### config.mk
export PLATFORM = asap7
export DESIGN_NAME = fepow_flat
export DESIGN_NICKNAME = d
export VERILOG_FILES = /design/src/rtl/fepow_if.sv /design/src/rtl/fepow.sv /design/src/flat_wrapper.sv
export SDC_FILE = /design/constraint.sdc
export NUM_CORES = 2
export LEC_CHECK = 0
export ABC_AREA = 1
export BUFFER_PORTS_ARGS = -buffer_cell BUFx4_ASAP7_75t_R
export CAP_MARGIN = 0
export CORE_AREA = 1 1 43.2 43.4
export CORNER = BC
export CTS_CLUSTER_DIAMETER = 25
export DETAILED_ROUTE_END_ITERATION = 6
export DIE_AREA = 0 0 44.2 44.4
export MAX_ROUTING_LAYER = M5
export PLACE_DENSITY_LB_ADDON = 0.12
export SLEW_MARGIN = 30
export SYNTH_ARGS = -nofsm -noshare
export SYNTH_HDL_FRONTEND = slang
export SYNTH_SLANG_ARGS = --single-unit
### constraint.sdc
# times in ps, capacitances in fF
create_clock -name clock -period 360 [get_ports clock]
set_input_delay 36 -clock clock [delete_from_list [all_inputs] [get_ports clock]]
set_output_delay 36 -clock clock [all_outputs]
set_load 10 [all_outputs]
### src/rtl/fepow_if.sv
// fepow_if: request/result handshake and external field-multiplier channel
// for the fepow modular exponentiator. The exponentiator connects through the
// slave modport; the requester and multiplier side uses the master modport.
interface fepow_if;
  logic         start;
  logic [254:0] a_in;
  logic         busy;
  logic         done;
  logic [254:0] out;
  logic         mul_start;
  logic [254:0] mul_a;
  logic [254:0] mul_b;
  logic         mul_done;
  logic [254:0] mul_out;

  modport slave (
    input  start, a_in, mul_done, mul_out,
    output busy, done, out, mul_start, mul_a, mul_b
  );

  modport master (
    output start, a_in, mul_done, mul_out,
    input  busy, done, out, mul_start, mul_a, mul_b
  );
endinterface

### src/rtl/fepow.sv
// fepow: fixed-exponent modular exponentiation a^E mod p (p = 2^255-19) by
// left-to-right square-and-multiply. Each multiplication is delegated to an
// external field multiplier, and only one operation is in flight at a time.
// The default exponent p-2 makes the block a field inverter.
//
// Optional feature: define FEPOW_ZERO_BYPASS_EN to complete a zero operand in
// one cycle with no multiplications. When it is undefined, zero runs the full
// schedule and no zero comparator exists.
module fepow #(
  parameter logic [254:0] E   = ~255'd20,  // 2^255-21 = p-2
  parameter int           TOP = 254        // index of the most significant set bit of E
) (
  input  logic   clock,
  input  logic   reset_n,
  fepow_if.slave bus
);

  typedef enum logic [1:0] {
    IDLE   = 2'd0,
    ISSUE  = 2'd1,
    WAIT   = 2'd2,
    FINISH = 2'd3
  } state_t;

  typedef enum logic {
    SQ  = 1'b0,
    MUL = 1'b1
  } phase_t;

  // The exponent scan starts just below the leading one, because r = a already
  // accounts for that bit.
  localparam logic [7:0] IDX_FIRST   = (TOP > 0) ? 8'(TOP - 1) : 8'd0;
  localparam logic       TOP_IS_ZERO = (TOP == 0) ? 1'b1 : 1'b0;

  state_t       state_r;
  phase_t       phase_r;
  logic [7:0]   idx_r;
  logic [254:0] base_r;
  logic         busy_r;
  logic         done_r;
  logic         mul_start_r;
  logic [254:0] out_r;
  logic [254:0] mul_a_r;
  logic [254:0] mul_b_r;
  logic         zero_s;
  logic         e_bit_s;

  // Detect a zero operand that can skip the multiplier entirely.
  always_comb begin
`ifdef FEPOW_ZERO_BYPASS_EN
    zero_s = (bus.a_in == 255'd0) ? 1'b1 : 1'b0;
`else
    zero_s = 1'b0;
`endif
  end

  assign e_bit_s = E[idx_r];

  // Sequencer: accept a request, issue and collect products, publish the result.
  always_ff @(posedge clock or negedge reset_n) begin
    if (!reset_n) begin
      state_r     <= IDLE;
      phase_r     <= SQ;
      idx_r       <= 8'd0;
      base_r      <= 255'd0;
      busy_r      <= 1'b0;
      done_r      <= 1'b0;
      mul_start_r <= 1'b0;
      out_r       <= 255'd0;
      mul_a_r     <= 255'd0;
      mul_b_r     <= 255'd0;
    end else begin
      case (state_r)
        IDLE: begin
          done_r      <= 1'b0;
          mul_start_r <= 1'b0;
          if (bus.start) begin
            busy_r  <= 1'b1;
            base_r  <= bus.a_in;
            idx_r   <= IDX_FIRST;
            phase_r <= SQ;
            mul_a_r <= bus.a_in;
            mul_b_r <= bus.a_in;
            if (TOP_IS_ZERO || zero_s) begin
              // a^1 = a, and 0^E = 0: the operand itself is the result.
              out_r   <= bus.a_in;
              done_r  <= 1'b1;
              state_r <= FINISH;
            end else begin
              mul_start_r <= 1'b1;
              state_r     <= ISSUE;
            end
          end else begin
            busy_r <= 1'b0;
          end
        end

        ISSUE: begin
          mul_start_r <= 1'b0;
          state_r     <= WAIT;
        end

        WAIT: begin
          if (bus.mul_done) begin
            if ((phase_r == SQ) && e_bit_s) begin
              // Square done and this exponent bit is set: multiply by the base.
              phase_r     <= MUL;
              mul_a_r     <= bus.mul_out;
              mul_b_r     <= base_r;
              mul_start_r <= 1'b1;
              state_r     <= ISSUE;
            end else if (idx_r != 8'd0) begin
              idx_r       <= idx_r - 8'd1;
              phase_r     <= SQ;
              mul_a_r     <= bus.mul_out;
              mul_b_r     <= bus.mul_out;
              mul_start_r <= 1'b1;
              state_r     <= ISSUE;
            end else begin
              out_r   <= bus.mul_out;
              done_r  <= 1'b1;
              state_r <= FINISH;
            end
          end else begin
            state_r <= WAIT;
          end
        end

        FINISH: begin
          // A start in this cycle is ignored; IDLE accepts from the next cycle.
          done_r  <= 1'b0;
          busy_r  <= 1'b0;
          state_r <= IDLE;
        end

        default: begin
          busy_r      <= 1'b0;
          done_r      <= 1'b0;
          mul_start_r <= 1'b0;
          state_r     <= IDLE;
        end
      endcase
    end
  end

  assign bus.busy      = busy_r;
  assign bus.done      = done_r;
  assign bus.out       = out_r;
  assign bus.mul_start = mul_start_r;
  assign bus.mul_a     = mul_a_r;
  assign bus.mul_b     = mul_b_r;

endmodule

### src/flat_wrapper.sv
// flat-port wrapper written by rule: the top's interface ports become plain ports
module fepow_flat 
#(
  parameter logic [254:0] E   = ~255'd20,                   
  parameter int           TOP = 254                                                     
)
  (clock, reset_n, bus_start, bus_a_in, bus_mul_done, bus_mul_out, bus_busy, bus_done, bus_out, bus_mul_start, bus_mul_a, bus_mul_b);
  fepow_if bus_i ();
  input  logic clock;
  input  logic reset_n;
  input wire logic [$bits(bus_i.start)-1:0] bus_start;
  input wire logic [$bits(bus_i.a_in)-1:0] bus_a_in;
  input wire logic [$bits(bus_i.mul_done)-1:0] bus_mul_done;
  input wire logic [$bits(bus_i.mul_out)-1:0] bus_mul_out;
  output wire logic [$bits(bus_i.busy)-1:0] bus_busy;
  output wire logic [$bits(bus_i.done)-1:0] bus_done;
  output wire logic [$bits(bus_i.out)-1:0] bus_out;
  output wire logic [$bits(bus_i.mul_start)-1:0] bus_mul_start;
  output wire logic [$bits(bus_i.mul_a)-1:0] bus_mul_a;
  output wire logic [$bits(bus_i.mul_b)-1:0] bus_mul_b;
  assign bus_i.start = bus_start;
  assign bus_i.a_in = bus_a_in;
  assign bus_i.mul_done = bus_mul_done;
  assign bus_i.mul_out = bus_mul_out;
  assign bus_busy = bus_i.busy;
  assign bus_done = bus_i.done;
  assign bus_out = bus_i.out;
  assign bus_mul_start = bus_i.mul_start;
  assign bus_mul_a = bus_i.mul_a;
  assign bus_mul_b = bus_i.mul_b;
  fepow #(.E(E), .TOP(TOP)) u_core (.clock(clock), .reset_n(reset_n), .bus(bus_i));
endmodule
* Word level (Yosys, flattened, before mapping)
Memories as Yosys holds them, arrays and structs flattened.
Index checks and enable logic that the tools add are counted.
W data, S select, Z words.
** Word-level totals
- Flip-flop bits (word level) :: 1034
- ROM bits :: 256
- Input bits :: 514
- Output and inout bits :: 768
- Logic and storage cells :: 73
- Memories kept :: 1
** Operators by class
- Add/sub/neg operators :: 1
- $lt $le $gt $ge :: 1
- Equality and inequality tests :: 9
- Mux-type cells :: 34
- Bitwise logic cells :: 3
- Reductions and logical operators :: 14
** Memory list
- (name not given) :: depth 256, bits a word 1, rd ports 1, clocked after memory_dff 0, write ports 0, RTL line fepow.sv:57 : assign e_bit_s = E[idx_r];
** Operators by type and width (count)
- $mux W255 :: 6
- $pmux W255 S2 :: 2
- $mux W8 :: 4
- $pmux W8 S2 :: 1
- $mux W1 :: 12
- $reduce_and A4 Y1 :: 3
- $lt A8 B9 Y1 const B :: 1
- $mux W2 :: 4
- $ne A2 B2 Y1 const B :: 4
- $pmux W2 S4 :: 1
- $reduce_bool A8 Y1 :: 1
- $sub A8 B1 Y8 const B :: 1
- $pmux W1 S2 :: 3
- $reduce_bool A2 Y1 :: 3
- $reduce_and A5 Y1 :: 1
- $eq A2 B2 Y1 const B :: 2
- $ne A3 B1 Y1 const B :: 1
- $not A1 Y1 :: 3
- $pmux W1 S3 :: 1
- $reduce_and A3 Y1 :: 1
- $reduce_bool A3 Y1 :: 1
- $eq A2 B1 Y1 const B :: 1
- $logic_not A2 Y1 :: 1
- $ne A2 B1 Y1 const B :: 1
- other kinds (3) :: 3

* Logic depth before layout (Yosys ltp)
- Word-level depth :: 6
- Depth in mapped cells :: 11
- Depth with buffers taken out :: 8

* Worst setup path before layout
Ideal clock, no wire load.
- Kind :: register to register
- Start :: reg u_core.idx_r[5]
- End :: reg u_core.mul_b_r[139] (netlist: u_core.bus.mul_b[139])
- Arrival time :: 216.5 ps
- Required time :: 344.8 ps
- Slack :: 128.2 ps
- Cell stages (with the launch flop) :: 10
- Path buffers :: 2
- Period minus slack after synthesis :: 231.8 ps
- Cells stage by stage :: DFFASRHQNx1 NAND2x1 NOR2x1 INVx1 NOR3x1 NAND2x2 BUFx3 BUFx2 AOI21x1 AOI21x1
** Between the ends
- Word-level cells in the longest chain between the ends :: 6
** Ends and longest elaborated chain
- from (decl) :: RTL line fepow.sv:37 : logic [7:0] idx_r;
- from (signal assigned) :: RTL line fepow.sv:113 : idx_r <= idx_r - 8'd1;
- $mem_v2 Z256 W1
- $mux W1 (not written as such) :: RTL line fepow.sv:57
- $logic_and A1 B1 Y1 :: RTL line fepow.sv:105 : if ((phase_r == SQ) && e_bit_s) begin
- $mux W255 :: RTL line fepow.sv:105
- $mux W255 :: RTL line fepow.sv:104 : if (bus.mul_done) begin
- $pmux W255 S2 :: RTL line fepow.sv:73 : case (state_r)
- to (signal assigned) :: RTL line fepow.sv:83 : mul_b_r <= bus.a_in;
- to (signal assigned) :: RTL line fepow.sv:109 : mul_b_r <= base_r;
- to (signal assigned) :: RTL line fepow.sv:116 : mul_b_r <= bus.mul_out;
- to (decl) :: RTL line fepow.sv:44 : logic [254:0] mul_b_r;
Parallel ways exist; a longest one is shown, timed or not. The select of a mux whose other input is x is not followed.
A chain may end at the register's enable or synchronous reset.

* Final worst setup path
- Start :: reg u_core.idx_r[1]
- End :: reg u_core.out_r[39] (netlist: u_core.bus.out[39])
** Between the ends
- Word-level cells in the longest chain between the ends :: 5
** Ends and longest elaborated chain
- $mem_v2 Z256 W1
- $mux W1 (not written as such) :: RTL line fepow.sv:57
- $logic_and A1 B1 Y1 :: RTL line fepow.sv:105
- $not A1 Y1 (no source line)
- $reduce_and A4 Y1 (no source line) *
- to (signal assigned) :: RTL line fepow.sv:86 : out_r <= bus.a_in;
- to (signal assigned) :: RTL line fepow.sv:120 : out_r <= bus.mul_out;
- to (decl) :: RTL line fepow.sv:42 : logic [254:0] out_r;
Mark *: on every way between the ends. The rest lies on a longest branch, timed or not. The select of a mux whose other input is x is not followed.

==> results.cfg <==
[clock_network]
insertion_delay_ps = 90
cts_inserted_buffers = 56
htreeDepth = 2
clk_pin_slew_ps = 18
cts_tree = done
clockBufferDepth = 3
clockRootBuffer = BUFx8
clock_sinks = 1034
cts-resized-gates = 0

[hold_path]
min_to = u_core.bus.mul_b[219]
hp-start = bus_mul_out[219]
hold_class = in2reg
min_delay_path_depth = 6

[timing]
setup_viol = 0
rsz0062_at_grt = false
period_share_pct = 95.0
hold_violations = 0
slew_headroom_pct = 18.3
maxSlewViolCount = 0
fin_tns_setup_ps = 0
fin_worst_skew_ps = 10.4
tightest_slew_ps = 261
fin_crit_ps = 342
fmaxAchievable_ghz = 2.92

[critical_path]
r2r_setup_slack_ps = 18
worstSetupEndpointType = flop
r2r_end = u_core.bus.out[39]
critical_path_class = reg2reg
r2r_start = u_core.idx_r[1]
critPathRequiredTime_ps = 430
ff2ff_path_depth = 9
crit_fanout = 28
crit_arrival_ps = 412
startpoint_type = flop

[global_routing]
grt_pass1_wl_um = 39200
grt_max_degree = 259
grt_pass1_vias = 64400
grt.overflow.total = 0
grt_usage_pct = 21.0

[yosys]
syn_avg_cell_area_um2 = 0.136
yosysSeqAreaShare_pct = 47.1
synth_seq_cells = 1034
async_flop_share_pct = 100
ys_types = 27
syn_inst = 6133
dominantRegCellSynth = DFFASRHQNx1
yosys_warnings = 1
netlist_area_um2 = 832

[die]
dieArea_um2 = 1960
fp.dieW_um = 44.2
fp.dieH_um = 44.4
num_rows = 156
ios = 1282
initial_core_util_pct = 46.9
fp.coreArea_um2 = 1780

[layout]
drive_above_1_share_pct = 37.4
fin_nets = 10800
fin_cells = 10800
seqCellArea_um2 = 392
diodes = 0
nFillCells = 9104
syn2layout_area_growth_pct = 42.0
multi_input_area_um2 = 373

[pwr]
power_frac_seq_pct = 25.0
p_switching_mw = 14.4
power_frac_clock_pct = 11.6
p_leak_nw = 632
p_int_mw = 14.9
comb_power_share_pct = 63.4
ir_worst_vdd_v = 0.0113
pwr_density_cell_nw_per_um2 = 24800
swShare_pct = 49.2

[route]
vias = 72300
wl_um = 27300
ant_nets = 0
wl_per_cell_um = 2.54
dr.pass1.iters = 4
route.detailed.drc = 0
drt_iter0_markers = 1451
vias_per_cell = 6.72

[place]
dp.cells = 8614
port_buffers = 1281
hpwl_um = 19000
gp_congestion = 0.670

[job]
drv_cap = 0

[run_status]
status = completed
flip-flops by register name, summed over array words and instances, names as in the netlist:
| name | count |
|---|---|
| u_core.base_r | 255 |
| u_core.phase_r | 1 |
| u_core.state_r | 2 |
| u_core.bus.out | 255 |
| u_core.bus.mul_a | 255 |
| u_core.idx_r | 8 |
| u_core.bus.busy | 1 |
| u_core.bus.mul_start | 1 |
| u_core.bus.done | 1 |
| u_core.bus.mul_b | 255 |
kinds of logic (layout without fill, tap and decap cells):
logic type	Yosys count	count (layout)	synth area share [%]
other	1	1034	0.00525
and+or+nand+nor	2612	2612	27.5
AOI/OAI and AO/OA	1297	1297	17.2
buffers and inverters	1185	4385	8.08
xor gates and xnor gates	4	4	0.0771
DFF	1034	1034	47.1
routing by layer:
layer	wire, um	GRT usage, %	up-vias
M1	-	-	26200
M2	8640	35.4	39500
M6	0	-	0
M3	13100	32.1	5660
M5	1290	4.63	0
M4	4260	7.42	927
M7	0	-	-
layout by cell type (no fill, tap or decap), types with 4 or more instances in the layout:
cell	netlist	routed
AND2x2	256	256
AND3x1	256	256
AO21x1	263	262
AOI21x1	512	512
BUFx12	0	13
BUFx16f	0	60
BUFx2	255	2040
BUFx3	104	113
BUFx4	0	1280
BUFx6f	15	64
BUFx8	0	14
DFFASRHQNx1	1034	1034
INVx1	783	782
INVx3	1	6
INVx4	0	6
NAND2x1	1312	1311
NOR2x1	778	776
NOR2x2	2	4
OA21x2	4	4
OAI21x1	517	517
TIEHIx1	1	1034
worst max path at each step:
stage                          from                     to  slack [ps]  depth (start not counted)
floorplan           u_core.idx_r[5]  u_core.bus.mul_b[139]         128                          9
global placement    u_core.idx_r[1]   u_core.bus.mul_b[29]          55                          9
detailed placement  u_core.idx_r[1]   u_core.bus.mul_b[35]          49                          9
CTS                 u_core.idx_r[1]    u_core.bus.out[222]          30                         12
global route        u_core.idx_r[1]    u_core.bus.out[220]          10                         12
finish              u_core.idx_r[1]     u_core.bus.out[39]          18                          9
stage by stage:
stage	util [%]	hold slack [ps]	power [mW]	setup WS [ps]	instance area [um^2]
6_report	66.5	4.96	29.3	18.0	1180
3_5_place_dp	56.7	39.1	24.8	48.6	1010
4_1_cts	65.2	-40.3	29.1	29.5	1160
5_1_grt	66.5	-0.688	30.1	10.3	1180
2_1_floorplan	-	19.1	20.9	128	878
3_3_place_gp	56.7	38.2	24.7	54.8	1010
critical path, stage by stage, from the launching register on:
cell and delay, ps:
DFFASRHQNx1 68, NAND3x1 28, NOR2x1 21, NAND3x1 24
NOR2x1 21, NAND2x2 46, BUFx6f 28, NAND2x1 15
NAND2x1 14, BUFx2 15
area by class of cell:
class	instances	area share, %
clock buffers	86	1.90
clock inverters	13	0.101
inverters	786	2.92
multi-input cells	3913	31.6
flip-flops and latches	1034	33.2
well taps	391	0.965
tie cells	1034	3.83
repair buffers	3500	25.5
Yosys cell counts, types with 2 or more instances:
cell type	instances	area, um^2
NAND2x1	1312	115
DFFASRHQNx1	1034	392
INVx1	783	34.2
NOR2x1	778	68.1
OAI21x1	517	60.3
AOI21x1	512	59.7
AO21x1	263	23.0
AND2x2	256	22.4
AND3x1	256	22.4
BUFx2	255	18.6
BUFx3	104	9.10
BUFx4f	24	2.80
BUFx6f	15	2.19
OA21x2	4	0.408
XOR2x2	3	0.481
INVx2	2	0.117
NAND2x2	2	0.292
NAND3x1	2	0.321
NOR2x2	2	0.292
NOR3x1	2	0.321
power groups by stage:
stage	sequential, mW	combinational (mW)	clock, mW
finish	7.34	18.6	3.40
global route	7.41	19.2	3.52
CTS	7.34	18.3	3.40
detailed placement	7.43	17.4	0
global placement	7.42	17.3	0
floorplan	7.34	13.6	0
timing repair:
action	4_1_cts	5_1_grt
endpoints found under the setup margin	0	2
endpoints found under the hold margin	1189	536
hold buffers	1743	289
setup buffers	0	4
Power figures use the tool's default switching activity.
